The PDK used here is ASAP7 with modified .lib files: the timing, capacitance and power values were changed, while the .lef, .gds and wire RC files are unchanged. All results below are for the modified .lib, and differ from what the original PDK gives.

File: config.mk
export PLATFORM = asap7
export DESIGN_NAME = core_if_prefetch_flat
export DESIGN_NICKNAME = d
export VERILOG_FILES = /design/src/rtl/core_if_prefetch_pkg.sv /design/src/rtl/core_if_prefetch_if.sv /design/src/rtl/core_sync_fifo.sv /design/src/rtl/core_if_prefetch.sv /design/src/flat_wrapper.sv
export SDC_FILE = /design/constraint.sdc
export NUM_CORES = 1
export LEC_CHECK = 0
export ABC_AREA = 1
export BUFFER_PORTS_ARGS = -buffer_cell BUFx2_ASAP7_75t_R
export CAP_MARGIN = 30
export CORE_MARGIN = 3
export CORE_UTILIZATION = 55
export CORNER = WC
export DETAILED_ROUTE_END_ITERATION = 16
export PLACE_DENSITY = 0.79
export SLEW_MARGIN = 20
export SYNTH_ARGS = -nofsm -noshare
export SYNTH_HDL_FRONTEND = slang
export SYNTH_SLANG_ARGS = --single-unit
export WC_NLDM_LIB_FILES = /design/modified/asap7sc7p5t_AO_RVT_SS_nldm_211120.lib /design/modified/asap7sc7p5t_INVBUF_RVT_SS_nldm_220122.lib /design/modified/asap7sc7p5t_OA_RVT_SS_nldm_211120.lib /design/modified/asap7sc7p5t_SIMPLE_RVT_SS_nldm_211120.lib /design/modified/asap7sc7p5t_SEQ_RVT_SS_nldm_220123.lib
File: constraint.sdc
# times in ps, capacitances in fF
create_clock -name clk -period 548 [get_ports clk]
set_clock_uncertainty 10 [all_clocks]
set_input_delay 27.4 -clock clk [delete_from_list [all_inputs] [get_ports clk]]
set_output_delay 27.4 -clock clk [all_outputs]
set_load 1 [all_outputs]
File: src/rtl/core_if_prefetch_pkg.sv
// Shared bus widths and fetch defaults for the instruction-fetch front end.
package core_if_prefetch_pkg;
  localparam int INST_BUS_W       = 32;
  localparam int MEM_ADDR_BUS_W   = 32;
  localparam logic [MEM_ADDR_BUS_W-1:0] RESET_PC_DEFAULT = '0;
  localparam int PC_STEP_DEFAULT  = 4;

  // Width of a counter that must hold 0..depth inclusive.
  function automatic int level_width(input int depth);
    return $clog2(depth + 1);
  endfunction
endpackage

File: src/rtl/core_if_prefetch_if.sv
// Fetch front-end bundle: redirect/hold controls, ROM request/response, decode handshake.
interface core_if_prefetch_if
  import core_if_prefetch_pkg::*;
#(
  parameter int ADDR_W = MEM_ADDR_BUS_W,
  parameter int INST_W = INST_BUS_W,
  parameter int DEPTH  = 4
) ();
  localparam int LVL_W = level_width(DEPTH);

  logic              jump_flag_in;
  logic [ADDR_W-1:0] jump_addr_in;
  logic              hold_flag_in;
  logic              rom_req_valid_out;
  logic              rom_req_ready_in;
  logic [ADDR_W-1:0] rom_addr_out;
  logic              rom_rsp_valid_in;
  logic [INST_W-1:0] rom_rsp_data_in;
  logic              inst_valid_out;
  logic              inst_ready_in;
  logic [INST_W-1:0] inst_out;
  logic [ADDR_W-1:0] inst_addr_out;
  logic [LVL_W-1:0]  level_out;

  modport master (
    input  jump_flag_in, jump_addr_in, hold_flag_in,
    output rom_req_valid_out, rom_addr_out,
    input  rom_req_ready_in, rom_rsp_valid_in, rom_rsp_data_in,
    output inst_valid_out, inst_out, inst_addr_out, level_out,
    input  inst_ready_in
  );

  modport slave (
    output jump_flag_in, jump_addr_in, hold_flag_in,
    input  rom_req_valid_out, rom_addr_out,
    output rom_req_ready_in, rom_rsp_valid_in, rom_rsp_data_in,
    input  inst_valid_out, inst_out, inst_addr_out, level_out,
    output inst_ready_in
  );
endinterface

File: src/rtl/core_sync_fifo.sv
// Generic synchronous FIFO; flush empties it in one cycle.
// Latency: pushed word is at the head the cycle after the push.
// Backpressure: push while full and pop while empty are ignored; full/empty exposed to the caller.
module core_sync_fifo
  import core_if_prefetch_pkg::*;
#(
  parameter int WIDTH = 64,
  parameter int DEPTH = 4
) (
  input  logic                          clk,
  input  logic                          rst,
  input  logic                          push,
  input  logic [WIDTH-1:0]              push_dat,
  input  logic                          pop,
  input  logic                          flush,
  output logic [WIDTH-1:0]              head_dat,
  output logic [level_width(DEPTH)-1:0] level,
  output logic                          full,
  output logic                          empty
);
  localparam int LVL_W = level_width(DEPTH);
  localparam int AW    = (DEPTH > 1) ? $clog2(DEPTH) : 1;

  logic [WIDTH-1:0] mem [DEPTH];
  logic [AW-1:0]    wr_ptr, rd_ptr;
  logic [LVL_W-1:0] count;
  logic             push_ok, pop_ok;

  assign full     = (count == LVL_W'(DEPTH));
  assign empty    = (count == '0);
  assign push_ok  = push && !full;
  assign pop_ok   = pop && !empty;
  assign head_dat = mem[rd_ptr];
  assign level    = count;

  always_ff @(posedge clk) begin
    if (rst) begin
      wr_ptr <= '0;
      rd_ptr <= '0;
      count  <= '0;
      for (int i = 0; i < DEPTH; i++) mem[i] <= '0;
    end else if (flush) begin
      wr_ptr <= '0;
      rd_ptr <= '0;
      count  <= '0;
    end else begin
      if (push_ok) begin
        mem[wr_ptr] <= push_dat;
        wr_ptr      <= wr_ptr + AW'(1);
      end
      if (pop_ok) rd_ptr <= rd_ptr + AW'(1);
      count <= count + LVL_W'(push_ok) - LVL_W'(pop_ok);
    end
  end
endmodule

File: src/rtl/core_if_prefetch.sv
// Instruction-fetch front end: PC generation, ROM request issue and a prefetch queue.
// Latency: response in cycle N is presented to decode in cycle N+1; jump target requested the next cycle.
// Backpressure: requests stop once in-flight plus queued reaches DEPTH; hold blocks issue only.
module core_if_prefetch
  import core_if_prefetch_pkg::*;
#(
  parameter int                ADDR_W   = MEM_ADDR_BUS_W,
  parameter int                INST_W   = INST_BUS_W,
  parameter int                DEPTH    = 4,
  parameter logic [ADDR_W-1:0] RESET_PC = ADDR_W'(RESET_PC_DEFAULT),
  parameter int                PC_STEP  = PC_STEP_DEFAULT
) (
  input  logic               clk,
  input  logic               rst,
  core_if_prefetch_if.master bus
);
  localparam int LVL_W = level_width(DEPTH);

  typedef struct packed {
    logic [INST_W-1:0] inst;
    logic [ADDR_W-1:0] addr;
  } entry_t;

  logic [ADDR_W-1:0]        fetch_pc, rsp_pc;
  logic [LVL_W-1:0]         outstanding, discard, level;
  logic [LVL_W:0]           credit_used;
  logic                     full, empty;
  logic                     req_vld, req_fire, rsp_fire, keep_rsp, drop_rsp;
  logic                     push, pop, flush, inst_vld;
  entry_t                   push_entry, head;
  logic [$bits(entry_t)-1:0] head_vec;

  always_comb begin
    credit_used = {1'b0, outstanding} + {1'b0, level};
    req_vld  = !rst && !bus.jump_flag_in && !bus.hold_flag_in
               && (credit_used < (LVL_W+1)'(DEPTH));
    req_fire = req_vld && bus.rom_req_ready_in;
    // A response with nothing outstanding is a memory protocol error and is ignored.
    rsp_fire = bus.rom_rsp_valid_in && (outstanding != '0);
    drop_rsp = rsp_fire && (discard != '0);
    keep_rsp = rsp_fire && (discard == '0) && !bus.jump_flag_in;
    inst_vld = !rst && !bus.jump_flag_in && !empty;
    pop      = inst_vld && bus.inst_ready_in;
    push     = keep_rsp;
    flush    = bus.jump_flag_in;
  end

  assign push_entry = '{inst: bus.rom_rsp_data_in, addr: rsp_pc};
  assign head       = head_vec;

  core_sync_fifo #(
    .WIDTH ($bits(entry_t)),
    .DEPTH (DEPTH)
  ) u_queue (
    .clk      (clk),
    .rst      (rst),
    .push     (push),
    .push_dat (push_entry),
    .pop      (pop),
    .flush    (flush),
    .head_dat (head_vec),
    .level    (level),
    .full     (full),
    .empty    (empty)
  );

  always_ff @(posedge clk) begin
    if (rst) begin
      fetch_pc    <= RESET_PC;
      rsp_pc      <= RESET_PC;
      outstanding <= '0;
      discard     <= '0;
    end else begin
      outstanding <= outstanding + LVL_W'(req_fire) - LVL_W'(rsp_fire);
      if (bus.jump_flag_in) begin
        fetch_pc <= bus.jump_addr_in;
        rsp_pc   <= bus.jump_addr_in;
        // Stale responses already counted in discard are also in outstanding,
        // so every request still unanswered after this cycle becomes stale.
        discard  <= outstanding - LVL_W'(rsp_fire);
      end else begin
        if (req_fire) fetch_pc <= fetch_pc + ADDR_W'(PC_STEP);
        if (keep_rsp) rsp_pc   <= rsp_pc + ADDR_W'(PC_STEP);
        if (drop_rsp) discard  <= discard - LVL_W'(1);
      end
    end
  end

  assign bus.rom_req_valid_out = req_vld;
  assign bus.rom_addr_out      = fetch_pc;
  assign bus.inst_valid_out    = inst_vld;
  assign bus.inst_out          = head.inst;
  assign bus.inst_addr_out     = head.addr;
  assign bus.level_out         = level;

  a_rsp_expected: assert property (@(posedge clk) disable iff (rst)
    bus.rom_rsp_valid_in |-> (outstanding != '0));
  a_no_overflow: assert property (@(posedge clk) disable iff (rst)
    push |-> !full);
endmodule
File: src/flat_wrapper.sv
// flat-port wrapper written by rule: the top's interface ports become plain ports
module core_if_prefetch_flat import core_if_prefetch_pkg::*;
#(
  parameter int                ADDR_W   = MEM_ADDR_BUS_W,
  parameter int                INST_W   = INST_BUS_W,
  parameter int                DEPTH    = 4,
  parameter logic [ADDR_W-1:0] RESET_PC = ADDR_W'(RESET_PC_DEFAULT),
  parameter int                PC_STEP  = PC_STEP_DEFAULT
)
  (clk, rst, bus_jump_flag_in, bus_jump_addr_in, bus_hold_flag_in, bus_rom_req_valid_out, bus_rom_addr_out, bus_rom_req_ready_in, bus_rom_rsp_valid_in, bus_rom_rsp_data_in, bus_inst_valid_out, bus_inst_out, bus_inst_addr_out, bus_level_out, bus_inst_ready_in);
  core_if_prefetch_if #(.ADDR_W(ADDR_W), .INST_W(INST_W), .DEPTH(DEPTH)) bus_i ();
  input  logic clk;
  input  logic rst;
  input wire logic [$bits(bus_i.jump_flag_in)-1:0] bus_jump_flag_in;
  input wire logic [$bits(bus_i.jump_addr_in)-1:0] bus_jump_addr_in;
  input wire logic [$bits(bus_i.hold_flag_in)-1:0] bus_hold_flag_in;
  output wire logic [$bits(bus_i.rom_req_valid_out)-1:0] bus_rom_req_valid_out;
  output wire logic [$bits(bus_i.rom_addr_out)-1:0] bus_rom_addr_out;
  input wire logic [$bits(bus_i.rom_req_ready_in)-1:0] bus_rom_req_ready_in;
  input wire logic [$bits(bus_i.rom_rsp_valid_in)-1:0] bus_rom_rsp_valid_in;
  input wire logic [$bits(bus_i.rom_rsp_data_in)-1:0] bus_rom_rsp_data_in;
  output wire logic [$bits(bus_i.inst_valid_out)-1:0] bus_inst_valid_out;
  output wire logic [$bits(bus_i.inst_out)-1:0] bus_inst_out;
  output wire logic [$bits(bus_i.inst_addr_out)-1:0] bus_inst_addr_out;
  output wire logic [$bits(bus_i.level_out)-1:0] bus_level_out;
  input wire logic [$bits(bus_i.inst_ready_in)-1:0] bus_inst_ready_in;
  assign bus_i.jump_flag_in = bus_jump_flag_in;
  assign bus_i.jump_addr_in = bus_jump_addr_in;
  assign bus_i.hold_flag_in = bus_hold_flag_in;
  assign bus_rom_req_valid_out = bus_i.rom_req_valid_out;
  assign bus_rom_addr_out = bus_i.rom_addr_out;
  assign bus_i.rom_req_ready_in = bus_rom_req_ready_in;
  assign bus_i.rom_rsp_valid_in = bus_rom_rsp_valid_in;
  assign bus_i.rom_rsp_data_in = bus_rom_rsp_data_in;
  assign bus_inst_valid_out = bus_i.inst_valid_out;
  assign bus_inst_out = bus_i.inst_out;
  assign bus_inst_addr_out = bus_i.inst_addr_out;
  assign bus_level_out = bus_i.level_out;
  assign bus_i.inst_ready_in = bus_inst_ready_in;
  core_if_prefetch #(.ADDR_W(ADDR_W), .INST_W(INST_W), .DEPTH(DEPTH), .RESET_PC(RESET_PC), .PC_STEP(PC_STEP)) u_core (.clk(clk), .rst(rst), .bus(bus_i));
endmodule
File: asap7_excerpts/config.mk
# Some lines of asap7/config.mk
# A value set with ?= is a default, which the design's own settings replace.
export DONT_USE_CELLS          = *x1p*_ASAP7* *xp*_ASAP7*
export DONT_USE_CELLS          += SDF* ICG*
export MIN_ROUTING_LAYER       ?= M2
export MIN_CLK_ROUTING_LAYER   ?= M4
export MAX_ROUTING_LAYER       ?= M7
File: asap7_excerpts/tech.lef
# Some lines of asap7/lef/asap7_tech_1x_201209.lef
LAYER M2
  TYPE ROUTING ;
  DIRECTION HORIZONTAL ;
  WIDTH 0.018 ;
  PITCH 0.045 0.036 ;
END M2
LAYER M3
  TYPE ROUTING ;
  DIRECTION VERTICAL ;
  PITCH 0.036 ;
  WIDTH 0.018 ;
END M3
LAYER M4
  TYPE ROUTING ;
  DIRECTION HORIZONTAL ;
  PITCH 0.048 ;
  WIDTH 0.024 ;
END M4
LAYER M5
  TYPE ROUTING ;
  DIRECTION VERTICAL ;
  PITCH 0.048 ;
  WIDTH 0.024 ;
END M5
LAYER M6
  TYPE ROUTING ;
  DIRECTION HORIZONTAL ;
  PITCH 0.064 ;
  WIDTH 0.032 ;
END M6
LAYER M7
  TYPE ROUTING ;
  DIRECTION VERTICAL ;
  PITCH 0.064 ;
  WIDTH 0.032 ;
  TYPE ROUTING ;
  DIRECTION VERTICAL ;
END M7
# Some lines of asap7/lef/asap7sc7p5t_28_R_1x_220121a.lef
SITE asap7sc7p5t
  CLASS CORE ;
  SIZE 0.054 BY 0.270 ;
END asap7sc7p5t
File: asap7_excerpts/setRC.tcl
# Some lines of asap7/setRC.tcl
# Resistance in kohm and capacitance in fF, per um of wire. Final timing uses extracted values instead.
set_layer_rc -layer M2 -resistance 4.62311E-02 -capacitance 1.84542E-01
set_layer_rc -layer M3 -resistance 3.63251E-02 -capacitance 1.53955E-01
set_layer_rc -layer M4 -resistance 2.03083E-02 -capacitance 1.89434E-01
set_layer_rc -layer M5 -resistance 1.93005E-02 -capacitance 1.71593E-01
set_layer_rc -layer M6 -resistance 1.18619E-02 -capacitance 1.76146E-01
set_layer_rc -layer M7 -resistance 1.25311E-02 -capacitance 1.47030E-01
set_wire_rc -signal -resistance 3.23151E-02 -capacitance 1.73323E-01
set_wire_rc -clock -resistance 5.13971E-02 -capacitance 1.44549E-01
File: asap7_excerpts/modified/cells.lib
/* Modified .lib (not the original ASAP7 values) */
/* Excerpt of the modified library that the flow read. It holds, for a selection of cell families,
   the type with the most total area after synthesis of run 1. It also covers part of the worst
   setup path after synthesis of run 1. Some of that path's arcs have their delay table, with only
   the index points near the path's slews and loads. Further tables are examples, with their first
   few index points only. All files have the units and conditions of the first. Other cells,
   attributes and tables are omitted. */
/* /design/modified/asap7sc7p5t_AO_RVT_SS_nldm_211120.lib (modified) */
library (asap7sc7p5t_AO_RVT_SS_nldm_211120) {
  delay_model : table_lookup;
  capacitive_load_unit (1,ff);
  leakage_power_unit : "1pW";
  time_unit : "1ps";
  voltage_unit : "1V";
  nom_voltage : 0.63;
  lu_table_template (delay_template_7x7_x1) {
    variable_1 : input_net_transition;
    variable_2 : total_output_net_capacitance;
  }
  cell (AOI21x1_ASAP7_75t_R) {
    area : 0.11664;
    leakage_power () {
      value : 1121.44;
    }
    pin (Y) {
      direction : output;
      function : "(!A1 * !B) + (!A2 * !B)";
      timing () {
        related_pin : "A2";
        timing_sense : negative_unate;
        timing_type : combinational;
        cell_rise (delay_template_7x7_x1) {
          index_1 ("5, 10");
          index_2 ("0.72, 1.44, 2.88");
          values ( \
            "12.9091, 16.9176, 24.8791", \
            "14.1412, 18.1633, 26.152" \
          );
        }
      }
    }
    pin (A1) {
      direction : input;
      capacitance : 0.741204;
      rise_capacitance : 0.734983;
      fall_capacitance : 0.741204;
    }
    pin (A2) {
      direction : input;
      capacitance : 0.637453;
      rise_capacitance : 0.637453;
      fall_capacitance : 0.635834;
    }
    pin (B) {
      direction : input;
      capacitance : 0.767772;
      rise_capacitance : 0.767772;
      fall_capacitance : 0.766253;
    }
  }
}
/* /design/modified/asap7sc7p5t_INVBUF_RVT_SS_nldm_220122.lib (modified) */
library (asap7sc7p5t_INVBUF_RVT_SS_nldm_211120) {
  lu_table_template (delay_template_7x7_x1) {
    variable_1 : input_net_transition;
    variable_2 : total_output_net_capacitance;
  }
  cell (BUFx2_ASAP7_75t_R) {
    area : 0.0729;
    leakage_power () {
      value : 924.091;
    }
    pin (Y) {
      direction : output;
      function : "A";
    }
    pin (A) {
      direction : input;
      capacitance : 0.36468;
      rise_capacitance : 0.36468;
      fall_capacitance : 0.36459;
    }
  }
  cell (BUFx3_ASAP7_75t_R) {
    area : 0.08748;
    pin (Y) {
      direction : output;
      function : "A";
      timing () {
        related_pin : "A";
        timing_sense : positive_unate;
        timing_type : combinational;
        cell_fall (delay_template_7x7_x1) {
          index_1 ("10, 20, 40");
          index_2 ("2.88, 5.76, 11.52");
          values ( \
            "25.0475, 29.7854, 38.179", \
            "28.1201, 32.8695, 41.2701", \
            "33.9388, 38.7061, 47.1033" \
          );
        }
      }
    }
    pin (A) {
      direction : input;
      capacitance : 0.423149;
      rise_capacitance : 0.423112;
      fall_capacitance : 0.423149;
    }
  }
  cell (INVx1_ASAP7_75t_R) {
    area : 0.04374;
    leakage_power () {
      value : 424.295;
    }
    pin (Y) {
      direction : output;
      function : "!A";
    }
    pin (A) {
      direction : input;
      capacitance : 0.578766;
      rise_capacitance : 0.578766;
      fall_capacitance : 0.578112;
    }
  }
  cell (INVx2_ASAP7_75t_R) {
    area : 0.05832;
    pin (Y) {
      direction : output;
      function : "!A";
      timing () {
        related_pin : "A";
        timing_sense : negative_unate;
        timing_type : combinational;
        cell_fall (delay_template_7x7_x1) {
          index_1 ("20, 40, 80");
          index_2 ("1.44, 2.88");
          values ( \
            "8.74161, 11.5892", \
            "11.7902, 15.7545", \
            "15.916, 21.5493" \
          );
        }
      }
    }
    pin (A) {
      direction : input;
      capacitance : 1.10936;
      rise_capacitance : 1.10936;
      fall_capacitance : 1.10765;
    }
  }
}
/* /design/modified/asap7sc7p5t_OA_RVT_SS_nldm_211120.lib (modified) */
library (asap7sc7p5t_OA_RVT_SS_nldm_211120) {
  lu_table_template (delay_template_7x7_x1) {
    variable_1 : input_net_transition;
    variable_2 : total_output_net_capacitance;
  }
  power_lut_template (power_template_7x7_x1) {
    variable_1 : input_transition_time;
    variable_2 : total_output_net_capacitance;
  }
  cell (OA21x2_ASAP7_75t_R) {
    area : 0.10206;
    leakage_power () {
      value : 2121.33;
    }
    pin (Y) {
      direction : output;
      function : "(A1 * B) + (A2 * B)";
      timing () {
        related_pin : "A1";
        timing_sense : positive_unate;
        timing_type : combinational;
        cell_rise (delay_template_7x7_x1) {
          index_1 ("5, 10");
          index_2 ("1.44, 2.88");
          values ( \
            "28.6874, 34.1995", \
            "30.142, 35.6617" \
          );
        }
      }
      internal_power () {
        related_pin : "B";
        when : "(!A1 * A2)";
        rise_power (power_template_7x7_x1) {
          index_1 ("5, 10");
          index_2 ("1.44, 2.88");
          values ( \
            "0.152796, 0.159508", \
            "0.150658, 0.157134" \
          );
        }
      }
    }
    pin (A1) {
      direction : input;
      capacitance : 0.497615;
      rise_capacitance : 0.493081;
      fall_capacitance : 0.497615;
    }
    pin (A2) {
      direction : input;
      capacitance : 0.526636;
      rise_capacitance : 0.526636;
      fall_capacitance : 0.525881;
    }
    pin (B) {
      direction : input;
      capacitance : 0.51566;
      rise_capacitance : 0.51566;
      fall_capacitance : 0.509781;
    }
  }
}
/* /design/modified/asap7sc7p5t_SIMPLE_RVT_SS_nldm_211120.lib (modified) */
library (asap7sc7p5t_SIMPLE_RVT_SS_nldm_211120) {
  lu_table_template (delay_template_7x7_x1) {
    variable_1 : input_net_transition;
    variable_2 : total_output_net_capacitance;
  }
  power_lut_template (power_template_7x7_x1) {
    variable_1 : input_transition_time;
    variable_2 : total_output_net_capacitance;
  }
  cell (AND2x2_ASAP7_75t_R) {
    area : 0.08748;
    leakage_power () {
      value : 1084.06;
    }
    pin (Y) {
      direction : output;
      function : "(A * B)";
      timing () {
        related_pin : "A";
        timing_sense : positive_unate;
        timing_type : combinational;
        cell_rise (delay_template_7x7_x1) {
          index_1 ("5, 10");
          index_2 ("1.44, 2.88");
          values ( \
            "27.765, 33.3322", \
            "29.1641, 34.7286" \
          );
        }
      }
    }
    pin (A) {
      direction : input;
      capacitance : 0.362472;
      rise_capacitance : 0.362472;
      fall_capacitance : 0.354095;
    }
    pin (B) {
      direction : input;
      capacitance : 0.397214;
      rise_capacitance : 0.396809;
      fall_capacitance : 0.397214;
    }
  }
  cell (MAJx2_ASAP7_75t_R) {
    area : 0.13122;
    leakage_power () {
      value : 2071.8;
    }
    pin (Y) {
      direction : output;
      function : "(A * B) + (A * C) + (B * C)";
      timing () {
        related_pin : "A";
        timing_sense : positive_unate;
        timing_type : combinational;
        cell_rise (delay_template_7x7_x1) {
          index_1 ("5, 10");
          index_2 ("1.44, 2.88, 5.76");
          values ( \
            "21.5628, 25.5677, 32.5029", \
            "22.6001, 26.5938, 33.5375" \
          );
        }
      }
    }
    pin (A) {
      direction : input;
      capacitance : 0.455822;
      rise_capacitance : 0.455587;
      fall_capacitance : 0.455822;
    }
    pin (B) {
      direction : input;
      capacitance : 0.857909;
      rise_capacitance : 0.851021;
      fall_capacitance : 0.857909;
    }
    pin (C) {
      direction : input;
      capacitance : 0.723749;
      rise_capacitance : 0.723749;
      fall_capacitance : 0.722349;
    }
  }
  cell (NAND2x1_ASAP7_75t_R) {
    area : 0.08748;
    leakage_power () {
      value : 826.119;
    }
    pin (Y) {
      direction : output;
      function : "(!A) + (!B)";
      internal_power () {
        related_pin : "B";
        rise_power (power_template_7x7_x1) {
          index_1 ("5, 10, 20");
          index_2 ("0.72, 1.44, 2.88");
          values ( \
            "0.10219, 0.105387, 0.107712", \
            "0.0979935, 0.101996, 0.104768", \
            "0.0947344, 0.0968933, 0.100934" \
          );
        }
      }
    }
    pin (A) {
      direction : input;
      capacitance : 0.943397;
      rise_capacitance : 0.943397;
      fall_capacitance : 0.910268;
    }
    pin (B) {
      direction : input;
      capacitance : 0.942933;
      rise_capacitance : 0.942839;
      fall_capacitance : 0.942933;
    }
  }
  cell (NAND2x2_ASAP7_75t_R) {
    area : 0.1458;
    pin (Y) {
      direction : output;
      function : "(!A) + (!B)";
      timing () {
        related_pin : "B";
        timing_sense : negative_unate;
        timing_type : combinational;
        cell_fall (delay_template_7x7_x1) {
          index_1 ("20, 40, 80");
          index_2 ("5.76, 11.52");
          values ( \
            "17.9261, 27.3905", \
            "23.0576, 32.7223", \
            "30.4354, 42.6292" \
          );
        }
      }
    }
    pin (A) {
      direction : input;
      capacitance : 1.82704;
      rise_capacitance : 1.82704;
      fall_capacitance : 1.76494;
    }
    pin (B) {
      direction : input;
      capacitance : 1.94917;
      rise_capacitance : 1.94917;
      fall_capacitance : 1.94681;
    }
  }
  cell (NOR2x1_ASAP7_75t_R) {
    area : 0.08748;
    leakage_power () {
      value : 541.012;
    }
    pin (Y) {
      direction : output;
      function : "(!A * !B)";
      timing () {
        related_pin : "A";
        timing_sense : negative_unate;
        timing_type : combinational;
        cell_fall (delay_template_7x7_x1) {
          index_1 ("10, 20, 40");
          index_2 ("0.72, 1.44");
          values ( \
            "8.23368, 10.4525", \
            "10.4435, 12.6708", \
            "14.1952, 17.0069" \
          );
        }
      }
    }
    pin (A) {
      direction : input;
      capacitance : 1.00602;
      rise_capacitance : 0.977008;
      fall_capacitance : 1.00602;
    }
    pin (B) {
      direction : input;
      capacitance : 1.02255;
      rise_capacitance : 1.02255;
      fall_capacitance : 1.02071;
    }
  }
  cell (OR3x1_ASAP7_75t_R) {
    area : 0.08748;
    leakage_power () {
      value : 600.87;
    }
    pin (Y) {
      direction : output;
      function : "(A) + (B) + (C)";
      timing () {
        related_pin : "A";
        timing_sense : positive_unate;
        timing_type : combinational;
        cell_fall (delay_template_7x7_x1) {
          index_1 ("5, 10, 20");
          index_2 ("0.72, 1.44");
          values ( \
            "26.5836, 30.2179", \
            "27.0684, 30.7158", \
            "28.5296, 32.1761" \
          );
        }
      }
    }
    pin (A) {
      direction : input;
      capacitance : 0.406392;
      rise_capacitance : 0.406392;
      fall_capacitance : 0.405845;
    }
    pin (B) {
      direction : input;
      capacitance : 0.378068;
      rise_capacitance : 0.373189;
      fall_capacitance : 0.378068;
    }
    pin (C) {
      direction : input;
      capacitance : 0.378454;
      rise_capacitance : 0.371843;
      fall_capacitance : 0.378454;
    }
  }
  cell (XOR2x2_ASAP7_75t_R) {
    area : 0.16038;
    leakage_power () {
      value : 2238.24;
    }
    pin (Y) {
      direction : output;
      function : "(A * !B) + (!A * B)";
      timing () {
        related_pin : "A";
        timing_sense : positive_unate;
        timing_type : combinational;
        when : "!B";
        cell_rise (delay_template_7x7_x1) {
          index_1 ("5, 10");
          index_2 ("1.44, 2.88");
          values ( \
            "28.185, 33.3946", \
            "29.4278, 34.6263" \
          );
        }
      }
    }
    pin (A) {
      direction : input;
      capacitance : 0.804892;
      rise_capacitance : 0.744332;
      fall_capacitance : 0.804892;
    }
    pin (B) {
      direction : input;
      capacitance : 0.856098;
      rise_capacitance : 0.856098;
      fall_capacitance : 0.848494;
    }
  }
}
/* /design/modified/asap7sc7p5t_SEQ_RVT_SS_nldm_220123.lib (modified) */
library (asap7sc7p5t_SEQ_RVT_SS_nldm_220123) {
  lu_table_template (delay_template_7x7) {
    variable_1 : input_net_transition;
    variable_2 : total_output_net_capacitance;
  }
  power_lut_template (passive_power_template_7x1) {
    variable_1 : input_transition_time;
  }
  cell (DFFHQNx1_ASAP7_75t_R) {
    area : 0.2916;
    leakage_power () {
      value : 1416.71;
    }
    pin (QN) {
      direction : output;
      function : "IQN";
      timing () {
        related_pin : "CLK";
        timing_sense : non_unate;
        timing_type : rising_edge;
        cell_fall (delay_template_7x7) {
          index_1 ("5, 10");
          index_2 ("2.88, 5.76");
          values ( \
            "74.0701, 89.6826", \
            "75.5639, 91.1807" \
          );
        }
      }
    }
    pin (CLK) {
      direction : input;
      capacitance : 0.401974;
      rise_capacitance : 0.40191;
      fall_capacitance : 0.401974;
      internal_power () {
        when : "(!D * !QN)";
        fall_power (passive_power_template_7x1) {
          index_1 ("5, 10, 20");
          values ( \
            "0.460328, 0.458183, 0.454004" \
          );
        }
      }
    }
    pin (D) {
      direction : input;
      capacitance : 0.472253;
      rise_capacitance : 0.472253;
      fall_capacitance : 0.466791;
    }
    ff (IQN,IQNN) {
      clocked_on : "CLK";
      next_state : "!D";
    }
  }
}
Results with the modified .lib:
## Word level (Yosys, flattened, before mapping)

Memories as Yosys holds them, arrays and structs flattened. A register that Yosys moved wholly into a read port is not among the register bits.
Index checks and enable logic that the tools add are counted.

- Output and inout bits: 101
- Word-level logic and storage cells: 64
- Bits in writable memories: 256
- Memories: 1
- Flip-flop bits (word level): 77

Memory list:

| memory | words | width | read ports | clocked after Yosys merged registers in | wr ports | line | source |
|---|---|---|---|---|---|---|---|
| u_core.u_queue.mem | 4 | 64 | 1 | 1 | 4 | core_sync_fifo.sv:24 | `logic [WIDTH-1:0] mem [DEPTH];` |

- Equality and inequality tests: 1
- Mux-type cells: 17
- $add $sub $neg: 11
- Reductions and logical operators: 26
- Order comparisons: 1

Operator list:

| cell | number |
|---|---|
| $mux W32 | 4 |
| $add A32 B3 Y32 const B | 2 |
| $mux W64 | 1 |
| $reduce_or A64 Y1 | 1 |
| $logic_and A1 B1 Y1 | 12 |
| $sub A3 B1 Y3 | 3 |
| $mux W1 | 7 |
| $add A3 B1 Y3 | 2 |
| $logic_not A3 Y1 | 2 |
| $mux W2 | 3 |
| $mux W3 | 2 |
| $reduce_bool A2 Y1 | 3 |
| $reduce_bool A3 Y1 | 2 |
| $logic_not A1 Y1 | 5 |
| $add A2 B1 Y2 const B | 2 |
| $add A3 B3 Y4 | 1 |
| $lt A4 B3 Y1 const B | 1 |
| $eq A3 B3 Y1 const B | 1 |
| $sub A3 B1 Y3 const B | 1 |
| $reduce_or A2 Y1 | 1 |

## Logic depth before layout (Yosys ltp)

Gate-level depths: netlist of run 1.

- Word-level depth: 11
- Depth in mapped cells: 12

## Cells and area by module

From an unflattened synthesis of run 1, not the netlist that was laid out.

- Cell total of the unflattened synthesis: 2,512
- Area total of the unflattened synthesis: 302.025 µm²

Modules (own cells, without submodules):

| module | area an instance (µm²) | cells an instance | times used | sequential area each (µm²) |
|---|---|---|---|---|
| core_sync_fifo | 223.191 | 1,809 | 1 | 77.274 |
| core_if_prefetch | 78.834 | 703 | 1 | 19.829 |

## Worst setup path before layout of run 1

Ideal clock, no wire load.

- Path type: reg-to-reg
- From: register u_core.outstanding[0]
- To: memory u_core.u_queue.mem[3][25]
- Path slack: 209.3 ps
- Setup time: 23.2 ps
- Arrival time: 305.5 ps
- Buffers on the path: 2
- Data required time: 514.8 ps
- Cell stages (with the launch flop): 13
- Path through: DFFHQNx1 -> INVx2 -> NOR2x1 -> AOI21x1 -> NAND2x2 -> NOR2x2 -> INVx2 -> NOR2x1 -> NAND2x1 -> BUFx3 -> BUFx3 -> OR3x1 -> NAND2x1

RTL lines:

| what | line | source |
|---|---|---|
| from (decl) | core_if_prefetch.sv:25 | `logic [LVL_W-1:0] outstanding, discard, level;` |
| from (signal assigned) | core_if_prefetch.sv:74 | `outstanding <= outstanding + LVL_W'(req_fire) - LVL_W'(rsp_fire);` |
| to (decl) | core_sync_fifo.sv:24 |  |

## Use of the excerpt's cells after synthesis of run 1

Instances and area:

| cell | number | area of all instances (µm²) |
|---|---|---|
| DFFHQNx1 | 333 | 97.103 |
| NAND2x1 | 403 | 35.254 |
| OA21x2 | 247 | 25.209 |
| NOR2x1 | 207 | 18.108 |
| AOI21x1 | 143 | 16.680 |
| BUFx2 | 145 | 10.570 |
| INVx1 | 239 | 10.454 |
| OR3x1 | 92 | 8.048 |
| AND2x2 | 39 | 3.412 |
| BUFx3 | 29 | 2.537 |
| XOR2x2 | 8 | 1.283 |
| INVx2 | 7 | 0.408 |
| NAND2x2 | 2 | 0.292 |
| MAJx2 | 1 | 0.131 |
| other types (15) | 314 | 38.593 |
| all cells | 2,209 | 268.082 |

## Cell delays on the worst setup path before layout of run 1

Ideal clock, no wire load.

- Path type: reg-to-reg
- Clock arrival at the launching flip-flop: 0.0 ps

Arc by arc:

| cell | timing arc | edge in and out | input slew (ps) | fanout | load capacitance (fF) | cell delay (ps) | output arrival (ps) |
|---|---|---|---|---|---|---|---|
| DFFHQNx1 | CLK to QN | rise to fall | 0.0 | 3 | 3.04 | 73.4 | 73.4 |
| INVx2 | A to Y | fall to rise | 46.3 | 3 | 2.32 | 17.0 | 90.4 |
| NOR2x1 | A to Y | rise to fall | 19.8 | 1 | 0.64 | 10.1 | 100.5 |
| AOI21x1 | A2 to Y | fall to rise | 9.6 | 1 | 1.95 | 20.9 | 121.4 |
| NAND2x2 | B to Y | rise to fall | 33.7 | 6 | 7.07 | 23.6 | 145.1 |
| NOR2x2 | B to Y | fall to rise | 30.8 | 5 | 6.43 | 21.8 | 166.9 |
| INVx2 | A to Y | rise to fall | 32.8 | 2 | 2.04 | 12.2 | 179.1 |
| NOR2x1 | B to Y | fall to rise | 12.4 | 3 | 2.60 | 15.9 | 195.0 |
| NAND2x1 | B to Y | rise to fall | 26.3 | 2 | 0.79 | 11.5 | 206.4 |
| BUFx3 | A to Y | fall to fall | 14.5 | 10 | 4.74 | 29.5 | 235.9 |
| BUFx3 | A to Y | fall to fall | 19.5 | 10 | 4.06 | 29.9 | 265.8 |
| OR3x1 | A to Y | fall to fall | 17.7 | 1 | 0.94 | 29.3 | 295.2 |
| NAND2x1 | B to Y | fall to rise | 14.2 | 1 | 0.47 | 10.3 | 305.5 |

- Arrival time: 305.5 ps
- Data required time: 514.8 ps
- Path slack: 209.3 ps

Results with the modified .lib:
==> impl_summary.log, run 1 <==
[metrics] Data arrival, critical path: 492 ps
[metrics] slowest cell delay on critical path: 112 ps
[metrics] worst hold endpoint: u_core.rsp_pc[31]
[metrics] total vias in the final route: 18920
[metrics] final standard cell area without fillers: about 300 µm²
[metrics] terminus of the critical flop-to-flop path: u_core.u_queue.mem[2][30]
[metrics] CP Depth: 7
[metrics] power density normalized to cell area: approximately 3800 nW/µm²
[metrics] DP Area: ~270 µm²
[metrics] wl on M2: 2247 µm
[metrics] Unique masters post-synth: 29
[metrics] leakage dissipation: between 2000 and 3000 nW
[metrics] Hold WC Path Type: in -> reg
[metrics] GRT Overall Usage: 8.839%
[metrics] standard cell with the maximum stage delay on the critical path: DFFHQNx3_ASAP7_75t_R
[metrics] DRT Pass-1 Iters: 4
[metrics] number of fillers in the final layout: 2412
[metrics] area of all sequential standard cells: 97.15 µm²
[metrics] clock tree root driver cell: BUFx8_ASAP7_75t_R
[metrics] Ys Warns: 1
[metrics] FF-to-FF Start: u_core.discard[2]
[metrics] Routed M4 length: approximately 700 µm
[metrics] Buffers on Ports: approximately 170
[metrics] n_diodes: 0
[metrics] detail-routed net length per standard cell: 2.273 µm
[metrics] die width: 28.08 µm
[metrics] Resize count post-CTS: 0
[metrics] Setup Fix Bufs, Post-CTS: 0
[metrics] complex-gate fraction of the synthesized area: 25.99%
[metrics] setup TNS: 0 ps
[metrics] pin count of the biggest net entering global routing: 130
[metrics] first-pass GRT wire length: 9290 µm
[metrics] minimum clock period after layout: between 500 and 600 ps
[metrics] biggest fanout along the worst timing path: 58
[metrics] kind of cell adding the most delay to the critical path: buffers and inverters
[metrics] source of the worst hold timing path: bus_jump_addr_in[31]
[metrics] Detail Placement HPWL: 4113 µm
[metrics] final net count: between 2000 and 3000
[metrics] simple-gate share of the synthesized area: 26.89%
[metrics] Syn-to-layout area delta: 11.17%
[metrics] post-synthesis async set-or-reset flop share: 0%
[metrics] DR vias/cell: 7.223
[metrics] clock tree from TritonCTS: built
[metrics] Hold Violations, Final: 0
[metrics] category of the critical setup timing path: reg -> out
[metrics] nature of the critical path endpoint: output pin
[metrics] area enclosed by the die boundary: 788.3 µm²
[metrics] Worst-path clk slew: 19 ps
[metrics] synthesized area divided by synthesized cell count: between 0.1 and 0.15 µm²
[metrics] Final Cycle Share: 96.65%
[metrics] Std-Cell Rows: 80
[metrics] number of global-route vias before repair: 17620
[metrics] number of buffers on the longest clock path: 3
[metrics] total gr overflow: 0
[metrics] dominant combinational cell family by area after synthesis: simple AND/OR/NAND/NOR gates
[metrics] insertion delay of the later-clocked pin in the worst-skew pair: between 100 and 150 ps
[metrics] I/O Pins: 172
[metrics] worst reg2reg setup slack: 70 ps
[metrics] Max Cap Violations: 0
[metrics] Multi-input gate area: ~140 µm²
[metrics] length in cells of the worst reg-to-reg path: 10
[metrics] y dimension of the die: approximately 28 µm
[metrics] share of the synthesized netlist area taken by xor and xnor gates: less than 1%
[metrics] Worst-Margin Slew: 239.0 ps
[metrics] most frequently used flop master after synthesis: DFFHQNx1_ASAP7_75t_R
[metrics] Cells after Synth: 2209
[metrics] RSZ-0062 raised after global routing: no
[metrics] register bit count reported by yosys: 333
[metrics] max_slew headroom: 25.30%
[metrics] global placer's final weighted congestion: 0.5615
[metrics] count of H-tree levels built during CTS: 1
[metrics] required time at the worst-slack endpoint: around 510 ps
[metrics] share of the yosys chip area belonging to registers: 36.22%
[metrics] DRC Markers: 0
[metrics] Post-Synthesis Cell Area: 268.1 µm²
[metrics] Setup crit start kind: register
[metrics] M3 wire len: 2836 µm
[metrics] final setup fails: 0
[metrics] tightest hold margin: 3.368 ps
[metrics] final routed wirelength across all metal layers: 5954 µm
[metrics] share of layout cells above drive strength 1: between 30% and 40%
[metrics] outcome: finished clean
[metrics] Cells on Worst Hold Path: 7
[metrics] detailed router's first-iteration violation count: 323
[metrics] IR drop worst, VDD: roughly 0.0031 V
[metrics] post-synth net total: 2280
[metrics] cell breakdown of the critical path: BUFx6f -> BUFx16f -> BUFx16f -> AO21x1 -> AOI21x1 -> AO21x1 -> BUFx2
[metrics] number of buffers created by CTS: 25
[metrics] number of nets with antenna violations after detailed routing: 0
[metrics] effective utilization at floorplan: 56.33%
[metrics] arithmetic-cell share of the synthesized area counting full adders, half adders and majority gates: 0.04895%
[metrics] clk sink count: approximately 330
[metrics] peak clock frequency supported by timing: 1.888 GHz
[metrics] count of buffering cells on the critical path with inverters included: 4
[metrics] Std-Cell Core Area: 475.9 µm²
[metrics] Final Max Slew Viols: 0
-- worst max path at each step --
stage / to / slack (ps) / start
after floorplan: u_core.u_queue.mem[3][25] / 209 / u_core.outstanding[0]
after global placement: u_core.u_queue.mem[2][34] / 99 / u_core.outstanding[0]
after global routing: bus_inst_addr_out[31] / 20 / register
after CTS: bus_inst_addr_out[23] / 39 / register
final: bus_inst_addr_out[24] / 18 / register
after detailed placement: u_core.u_queue.mem[2][28] / 93 / u_core.discard[2]
-- logic make-up (layout without fill, tap and decap cells) --
| group | count (synthesis) | after routing |
|---|---|---|
| XOR/XNOR | 8 | 8 |
| AO/OA/AOI/OAI | 632 | 632 |
| AND/OR/NAND/NOR | 792 | 792 |
| flip-flops | 333 | 333 |
| adder cells (fa/ha/maj) | 1 | 1 |
| buffers and inverters | 443 | 694 |
-- what timing repair did --
action | in CTS | in global routing
setup endpoints to repair | 0 | 0
hold endpoints to repair | 205 | 0
hold buffers | 207 | 0
-- Yosys cell counts (5+ instances only) --
cell type / n / area (µm²)
AND2x2_ASAP7_75t_R: 39 / 3.412
AND3x1_ASAP7_75t_R: 9 / 0.7873
AO21x1_ASAP7_75t_R: 29 / 2.537
AOI211x1_ASAP7_75t_R: 6 / 1.050
AOI21x1_ASAP7_75t_R: 143 / 16.68
BUFx12f_ASAP7_75t_R: 6 / 1.575
BUFx2_ASAP7_75t_R: 145 / 10.57
BUFx3_ASAP7_75t_R: 29 / 2.537
BUFx4f_ASAP7_75t_R: 8 / 0.9331
BUFx6f_ASAP7_75t_R: 9 / 1.312
DFFHQNx1_ASAP7_75t_R: 333 / 97.10
INVx1_ASAP7_75t_R: 239 / 10.45
INVx2_ASAP7_75t_R: 7 / 0.4082
NAND2x1_ASAP7_75t_R: 403 / 35.25
NAND3x1_ASAP7_75t_R: 7 / 1.123
NOR2x1_ASAP7_75t_R: 207 / 18.11
NOR3x1_ASAP7_75t_R: 21 / 3.368
OA21x2_ASAP7_75t_R: 247 / 25.21
OAI21x1_ASAP7_75t_R: 205 / 23.91
OR3x1_ASAP7_75t_R: 92 / 8.048
OR4x1_ASAP7_75t_R: 5 / 0.5103
XOR2x2_ASAP7_75t_R: 8 / 1.283
-- stage by stage --
step                      worst slack [ps]  cells  total power (W)  util (%)
final                                18.36   2620         0.001121     62.62
after global routing                 20.26   2620         0.001148     62.62
after global placement               99.33   2366        0.0007182     57.11
after detailed placement             93.08   2366        0.0007196     57.11
after floorplan                      209.3   2209        0.0007020         -
after CTS                            38.69   2618         0.001124     62.49
-- registers in the layout, indices dropped and copies added (netlist names), named ones only --
| signal | count |
|---|---|
| u_core.outstanding | 3 |
| u_core.discard | 3 |
| u_core.rsp_pc | 31 |
| u_core.bus.rom_addr_out | 31 |
| u_core.u_queue.rd_ptr | 2 |
| u_core.u_queue.level | 3 |
| u_core.u_queue.wr_ptr | 2 |
| u_core.u_queue.mem | 256 |
-- area by class of cell --
class                      instances  area share [%]
clock inverter                     3          0.1517
tap                              160           1.566
timing repair buffer             403           10.59
sequential                       333           32.60
multi-input combinational       1433           48.05
inverter                         246           3.679
clock buffer                      42           3.366
-- layout by cell type, fill, tap and decap left out, types with 2 or more instances in the layout --
master                count
OA21x2_ASAP7_75t_R      247
NAND2x1_ASAP7_75t_R     403
BUFx8_ASAP7_75t_R         3
OR3x1_ASAP7_75t_R        92
AND3x1_ASAP7_75t_R        9
BUFx2_ASAP7_75t_R       377
INVx1_ASAP7_75t_R       236
NOR3x2_ASAP7_75t_R        2
NOR2x2_ASAP7_75t_R        3
BUFx6f_ASAP7_75t_R       28
AND2x2_ASAP7_75t_R       39
OR2x2_ASAP7_75t_R         2
NAND2x2_ASAP7_75t_R       2
XOR2x2_ASAP7_75t_R        8
OAI21x1_ASAP7_75t_R     205
AO21x1_ASAP7_75t_R       29
BUFx5_ASAP7_75t_R        11
INVx2_ASAP7_75t_R         7
BUFx16f_ASAP7_75t_R      24
NAND3x1_ASAP7_75t_R       7
DFFHQNx1_ASAP7_75t_R    331
NOR3x1_ASAP7_75t_R       21
NOR2x1_ASAP7_75t_R      207
AOI211x1_ASAP7_75t_R      6
AOI21x1_ASAP7_75t_R     143
OR4x1_ASAP7_75t_R         5
INVx3_ASAP7_75t_R         5
-- layer usage --
metal	part of all wire, %	GRT usage (%)
M2	38	20.32
M3	48	17.73
M4	12	3.045
M5	2.9	1.769
M6	0	0
M7	0	0
-- worst register-to-register path: stages (launching register included) --
cell and delay, ps:
DFFHQNx1_ASAP7_75t_R 79, NAND2x1_ASAP7_75t_R 26, NOR3x1_ASAP7_75t_R 17, NAND2x2_ASAP7_75t_R 19
NOR2x2_ASAP7_75t_R 19, NAND2x2_ASAP7_75t_R 72, NOR2x1_ASAP7_75t_R 35, NOR2x1_ASAP7_75t_R 16
INVx3_ASAP7_75t_R 36, BUFx6f_ASAP7_75t_R 53, OAI21x1_ASAP7_75t_R 68
-- report_power, final --
group | internal [W] | leakage, nW | total (W) | switching (W)
Sequential | 0.000596 | 383 | 0.000606 | 0.0000102
Clock | 0.000218 | 107 | 0.000403 | 0.000185
Combinational | 0.0000425 | 2060 | 0.000111 | 0.0000669
Total | 0.000857 | 2550 | 0.00112 | 0.000262
Note: power is estimated with default switching activity, not from simulation.
==> run 2, diff against run 1 <==
Settings changed: ABC_CLOCK_PERIOD_IN_PS from default to 548, CORE_MARGIN 3 to 1.
Results with the modified .lib:
==> impl_summary.log, run 2 (synthesis results as in run 1) <==
[metrics] final routed wirelength across all metal layers: 5664 µm
[metrics] Cells on Worst Hold Path: 6
[metrics] first-pass GRT wire length: approximately 9000 µm
[metrics] Final Max Slew Viols: 0
[metrics] leakage dissipation: around 2500 nW
[metrics] clock tree root driver cell: BUFx8_ASAP7_75t_R
[metrics] part of the power in registers: 54.2%
[metrics] Largest Register: u_core.u_queue.mem
[metrics] insertion delay of the later-clocked pin in the worst-skew pair: 102 ps
[metrics] share of layout cells above drive strength 1: 31.06%
[metrics] final setup fails: 0
[metrics] number of buffers created by CTS: 24
[metrics] area enclosed by the die boundary: 579.7 µm²
[metrics] detailed router's first-iteration violation count: 170
[metrics] y dimension of the die: approximately 24 µm
[metrics] category of the critical setup timing path: reg -> out
[metrics] GRT Overall Usage: 11.65%
[metrics] combinational fraction of design power: 9.9%
[metrics] number of buffers on the longest clock path: 3
[metrics] Detail Placement HPWL: 3737 µm
[metrics] RSZ-0062 raised after global routing: no
[metrics] Worst-Margin Slew: 220.8 ps
[metrics] Routed M4 length: 565 µm
[metrics] Std-Cell Rows: 81
[metrics] total gr overflow: 0
[metrics] Buffers on Ports: 171
[metrics] most common cell after layout, fill and taps aside: NAND2x1_ASAP7_75t_R
[metrics] clock network fraction of total power: 35.9%
[metrics] count of H-tree levels built during CTS: 1
[metrics] Data arrival, critical path: 461 ps
[metrics] DR vias/cell: 7.216
[metrics] clock tree from TritonCTS: built
[metrics] flip-flop count of the largest register after layout: 256
[metrics] final net count: 2514
[metrics] effective utilization at floorplan: 55.64%
[metrics] Hold WC Path Type: in -> reg
[metrics] Worst-path clk slew: 16 ps
[metrics] I/O Pins: 172
[metrics] nature of the critical path endpoint: output pin
[metrics] commonest non-fill, non-tap cells in the layout: NAND2x1_ASAP7_75t_R, BUFx2_ASAP7_75t_R, DFFHQNx1_ASAP7_75t_R
[metrics] total vias in the final route: 18920
[metrics] required time at the worst-slack endpoint: between 500 and 600 ps
[metrics] global placer's final weighted congestion: 0.5432
[metrics] P_int: about 0.00085 W
[metrics] Std-Cell Core Area: around 480 µm²
[metrics] setup TNS: 0 ps
[metrics] Final Cycle Share: 90.98%
[metrics] DRT Pass-1 Iters: 4
[metrics] IR drop worst, VDD: ~0.0036 V
[metrics] power density normalized to cell area: ~3800 nW/µm²
[metrics] Hold Violations, Final: 0
[metrics] biggest fanout along the worst timing path: 55
[metrics] clk sink count: about 330
[metrics] number of nets with antenna violations after detailed routing: 0
[metrics] outcome: finished clean
[metrics] peak clock frequency supported by timing: 2.006 GHz
[metrics] n_diodes: 0
[metrics] minimum clock period after layout: between 400 and 500 ps
[metrics] number of global-route vias before repair: around 18000
[metrics] Syn-to-layout area delta: 10.98%
[metrics] M3 wire len: 2839 µm
[metrics] pin count of the biggest net entering global routing: 67
[metrics] length in cells of the worst reg-to-reg path: 9
[metrics] detail-routed net length per standard cell: 2.160 µm
[metrics] tightest hold margin: slightly below 8 ps
[metrics] Max Cap Violations: 0
[metrics] max_slew headroom: 30.99%
[metrics] DRC Markers: 0
[metrics] wl on M2: 2158 µm
[metrics] net switching component of the power: 0.0002652 W
[metrics] Setup crit start kind: register
[metrics] die width: around 24 µm
[metrics] switching share of total power: 23.70%
[metrics] number of fillers in the final layout: 2396
[run 2: area by class of cell]
class / count / area (µm²) / share of cell area [%]
clock buffers: 35 / 9.535 / 3.205
clock inverters: 8 / 0.5832 / 0.1960
well taps: 162 / 4.724 / 1.588
repair buffers: 405 / 31.36 / 10.54
multi-input cells: 1433 / 143.2 / 48.13
inverters: 246 / 10.96 / 3.685
flip-flops and latches: 333 / 97.15 / 32.65
[run 2: worst max-delay path: stages, from the launching register on]
cell	delay, ps
DFFHQNx3_ASAP7_75t_R	122
INVx3_ASAP7_75t_R	56
BUFx6f_ASAP7_75t_R	59
OA21x2_ASAP7_75t_R	53
NOR2x1_ASAP7_75t_R	12
BUFx2_ASAP7_75t_R	26
[run 2: stage by stage]
step	setup WS, ps	utilization (%)	std cells	power (W)	cell area (µm²)
3_5_place_dp	107.4	56.48	2370	0.0007189	272.2
6_report	49.44	61.74	2622	0.001119	297.5
3_3_place_gp	113.8	56.48	2370	0.0007178	272.2
2_1_floorplan	209.3	-	2209	0.0007020	268.1
4_1_cts	58.53	61.74	2622	0.001120	297.5
5_1_grt	36.08	61.74	2622	0.001143	297.5
[run 2: path summary, 6_finish.rpt]
path / slack [ps] / to / startpoint
max: 49 / bus_inst_addr_out[30] / register
min: 8 / u_core.discard[0] / bus_rom_rsp_valid_in
max reg2reg: 75 / u_core.u_queue.mem[0][33] / u_core.u_queue.level[0]
min reg2reg: 52 / u_core.u_queue.mem[0][44] / u_core.u_queue.mem[0][44]
[run 2: timing repair]
action,CTS,global route
hold buffers,209,0
hold endpoints to repair,204,0
resized for setup,0,0
setup buffers,0,0
[run 2: metal layers]
| layer | share of wire (%) | global-route usage, % | up-vias |
|---|---|---|---|
| M1 | - | - | 7447 |
| M2 | 38 | 27.67 | 10370 |
| M3 | 50 | 24.60 | 990 |
| M4 | 10 | 2.527 | 118 |
| M5 | 1.8 | 1.693 | 0 |
| M6 | 0 | 0 | 0 |
| M7 | 0 | 0 | - |
[run 2: power by group through the flow]
stage / Clock, W / Combinational [W] / Sequential, W
floorplan: 0 / 0.0000853 / 0.000617
global placement: 0 / 0.0000970 / 0.000621
detailed placement: 0 / 0.0000980 / 0.000621
CTS: 0.000403 / 0.000111 / 0.000606
global route: 0.000420 / 0.000117 / 0.000606
finish: 0.000401 / 0.000111 / 0.000606
==> run 3, diff against run 2 <==
Settings changed: ABC_AREA 1 to default.
Results with the modified .lib:
==> impl_summary.log, run 3 <==
[metrics] count of placed standard cells in the final layout, fillers left out: 2390
[metrics] library cell with the highest instance count after synthesis: DFFHQNx1_ASAP7_75t_R
[metrics] top area cells in the synthesized netlist: DFFHQNx1_ASAP7_75t_R, OAI21x1_ASAP7_75t_R, BUFx2_ASAP7_75t_R
[metrics] part of the power in registers: a little under three fifths
[metrics] I/O Pins: 172
[metrics] clock network fraction of total power: 35.3%
[metrics] number of nets with antenna violations after detailed routing: 0
[metrics] share of Yosys cell area claimed by the top area cell type: 37.38%
[metrics] peak clock frequency supported by timing: 1.940 GHz
[metrics] Final Cycle Share: 94.08%
[metrics] commonest non-fill, non-tap cells in the layout: BUFx2_ASAP7_75t_R, DFFHQNx1_ASAP7_75t_R, AO21x1_ASAP7_75t_R
[metrics] IR drop worst, VDD: 0.002819 V
[metrics] count of buffering cells on the critical path with inverters included: 2
[metrics] Setup WS post-layout: 32.46 ps
[metrics] post-synth net total: about 2200
[metrics] nature of the critical path endpoint: register
[metrics] setup slack after placement: about 90 ps
[metrics] leakage dissipation: approximately 2500 nW
[metrics] clk sink count: 333
[metrics] global placer's final weighted congestion: between 0.5 and 0.6
[metrics] post-synthesis async set-or-reset flop share: 0%
[metrics] final routed wirelength across all metal layers: 5322 µm
[metrics] share of the yosys chip area belonging to registers: between 30% and 40%
[metrics] flip-flop count of the largest register after layout: about 260
[metrics] Final Max Slew Viols: 0
[metrics] final net count: 2285
[metrics] net switching component of the power: around 0.00025 W
[metrics] Setup crit start kind: register
[metrics] insertion delay of the later-clocked pin in the worst-skew pair: 101 ps
[metrics] minimum clock period after layout: 515.5 ps
[metrics] Largest Register: u_core.u_queue.mem
[metrics] DRT Pass-1 Iters: 4
[metrics] Data arrival, critical path: 587 ps
[metrics] y dimension of the die: 23.73 µm
[metrics] n_diodes: 0
[metrics] slowest cell delay on critical path: 89 ps
[metrics] combinational fraction of design power: a little under a tenth
[metrics] total gr overflow: 0
[metrics] Setup Fix Bufs, Post-CTS: 0
[metrics] Hold Violations, Final: 0
[metrics] kind of cell adding the most delay to the critical path: simple AND/OR/NAND/NOR gates
[metrics] tightest hold margin: 4.982 ps
[metrics] cell breakdown of the critical path: NAND3x1 -> AND4x1 -> NAND2x1 -> OR4x1 -> BUFx6f -> OAI21x1 -> OA21x2 -> BUFx2
[metrics] number of cells in the design after placement: 2140
[metrics] die width: 23.73 µm
[metrics] RSZ-0062 raised after global routing: no
[metrics] category of the critical setup timing path: reg -> reg
[metrics] outcome: finished clean
[metrics] DR vias/cell: between 7 and 8
[metrics] setup TNS: 0 ps
[metrics] Cells after Synth: 2132
[metrics] first-pass GRT wire length: 8447 µm
[metrics] most common library cells after synthesis: DFFHQNx1_ASAP7_75t_R, BUFx2_ASAP7_75t_R, AO21x1_ASAP7_75t_R
[metrics] Resize count post-CTS: 0
[metrics] Syn-to-layout area delta: 7.129%
[metrics] Unique masters post-synth: 42
[metrics] Worst-path clk slew: between 15 and 20 ps
[metrics] power density normalized to cell area: ~4000 nW/µm²
[metrics] pin count of the biggest net entering global routing: 101
[metrics] clock tree root driver cell: BUFx8_ASAP7_75t_R
[metrics] area enclosed by the die boundary: 563.2 µm²
[metrics] cell type with the highest aggregate area in the netlist: DFFHQNx1_ASAP7_75t_R
[metrics] Post-Synthesis Cell Area: about 260 µm²
[metrics] effective utilization at floorplan: 55.53%
[metrics] most common cell after layout, fill and taps aside: BUFx2_ASAP7_75t_R
[metrics] Detail Placement HPWL: around 3400 µm
[metrics] core occupancy in the finished layout: 59.49%
[metrics] detail-routed net length per standard cell: 2.227 µm
[metrics] Std-Cell Rows: 80
[metrics] Std-Cell Core Area: 467.7 µm²
[metrics] Max Cap Violations: 0
[metrics] number of buffers on the longest clock path: 3
[metrics] switching share of total power: 22.31%
[metrics] final setup fails: 0
[metrics] standard cell with the maximum stage delay on the critical path: AND4x1_ASAP7_75t_R
[metrics] clock tree from TritonCTS: built
[metrics] required time at the worst-slack endpoint: around 620 ps
[metrics] number of buffers created by CTS: 24
[metrics] max_slew headroom: 8.570%
[metrics] GRT Overall Usage: 11.16%
[metrics] register bit count reported by yosys: 333
[metrics] synthesized area divided by synthesized cell count: 0.1218 µm²
[metrics] detailed router's first-iteration violation count: 437
[metrics] P_int: 0.0008653 W
[metrics] biggest fanout along the worst timing path: 61
[metrics] share of layout cells above drive strength 1: 34.84%
[metrics] DRC Markers: 0
[metrics] number of global-route vias before repair: 16970
[metrics] Worst-Margin Slew: 292.6 ps
[metrics] count of H-tree levels built during CTS: 1
[metrics] Buffers on Ports: between 150 and 200
[metrics] most frequently used flop master after synthesis: DFFHQNx1_ASAP7_75t_R
[metrics] total vias in the final route: ~18000
[metrics] Ys Warns: 1
[metrics] Hold WC Path Type: in -> reg
run 3: changes by cell type after synthesis, sizes merged, moves of 84 or more:
cell and delta:
NAND2 -272, AO21 +186, OA211 +105, NOR2 -84, OA21 -110, BUF +160, AOI21 -125
run 3: layout make-up:
cell class | instances | area (µm²)
Sequential cell | 333 | 97.15
Clock inverter | 4 | 0.5249
Fill cell | 2277 | 189.5
Multi-Input combinational cell | 1254 | 125.4
Clock buffer | 38 | 9.594
Timing Repair Buffer | 413 | 32.69
Inverter | 188 | 8.267
Tap cell | 160 | 4.666
run 3: through the flow:
| step | instance area (µm²) | power, W |
|---|---|---|
| 2_1_floorplan | 259.7 | 0.0007080 |
| 3_3_place_gp | 253.0 | 0.0007218 |
| 3_5_place_dp | 253.0 | 0.0007231 |
| 4_1_cts | 278.2 | 0.001119 |
| 5_1_grt | 278.3 | 0.001142 |
| 6_report | 278.3 | 0.001117 |
run 3: cell families (layout without fill, tap and decap cells):
kind of cell             after synthesis  count (layout)  synth area share (%)
XOR/XNOR                              25              25                 1.549
AO/OA/AOI/OAI                        696             696                 28.32
AND/OR/NAND/NOR                      532             532                 18.34
adder cells (fa/ha/maj)                1               1               0.05052
flip-flops                           333             333                 37.38
buffers and inverters                545             643                 14.35
run 3: path summary, 6_finish.rpt:
kind / start / end / slack [ps] / cells past startpoint
worst max-delay path: u_core.outstanding[1] / u_core.u_queue.mem[1][47] / 32 / 8
worst max register to register: u_core.outstanding[1] / u_core.u_queue.mem[1][47] / 32 / 8
worst min-delay path: bus_jump_addr_in[20] / u_core.rsp_pc[20] / 5 / 6
worst min register to register: u_core.u_queue.mem[0][3] / u_core.u_queue.mem[0][3] / 60 / 2
run 3: power groups by stage:
stage	Clock (W)	Combinational, W	Sequential, W
floorplan	0	0.0000875	0.000620
global placement	0	0.0000908	0.000631
detailed placement	0	0.0000918	0.000631
CTS	0.000396	0.000106	0.000617
global route	0.000413	0.000112	0.000617
finish	0.000394	0.000106	0.000617
run 3: repair_timing:
item                                   in CTS  in global routing
setup endpoints to repair                   0                  0
endpoints found under the hold margin     226                  2
hold buffers                              207                  1
run 3: metal layers:
layer  wire length [µm]  vias to the layer above  GRT usage, %
M1                    -                     7181             -
M2                 1993                     9906         26.30
M3                 2630                     1141         23.62
M4                  590                      119         2.517
M5                  108                        0         1.680
M6                    0                        0             0
M7                    0                        -             0
run 3: worst reg2reg max path, stage by stage, from the launching register on:
cell and delay, ps:
DFFHQNx1_ASAP7_75t_R 88, NAND3x1_ASAP7_75t_R 36, AND4x1_ASAP7_75t_R 89, NAND2x1_ASAP7_75t_R 40
OR4x1_ASAP7_75t_R 48, BUFx6f_ASAP7_75t_R 38, OAI21x1_ASAP7_75t_R 89, OA21x2_ASAP7_75t_R 36
BUFx2_ASAP7_75t_R 23
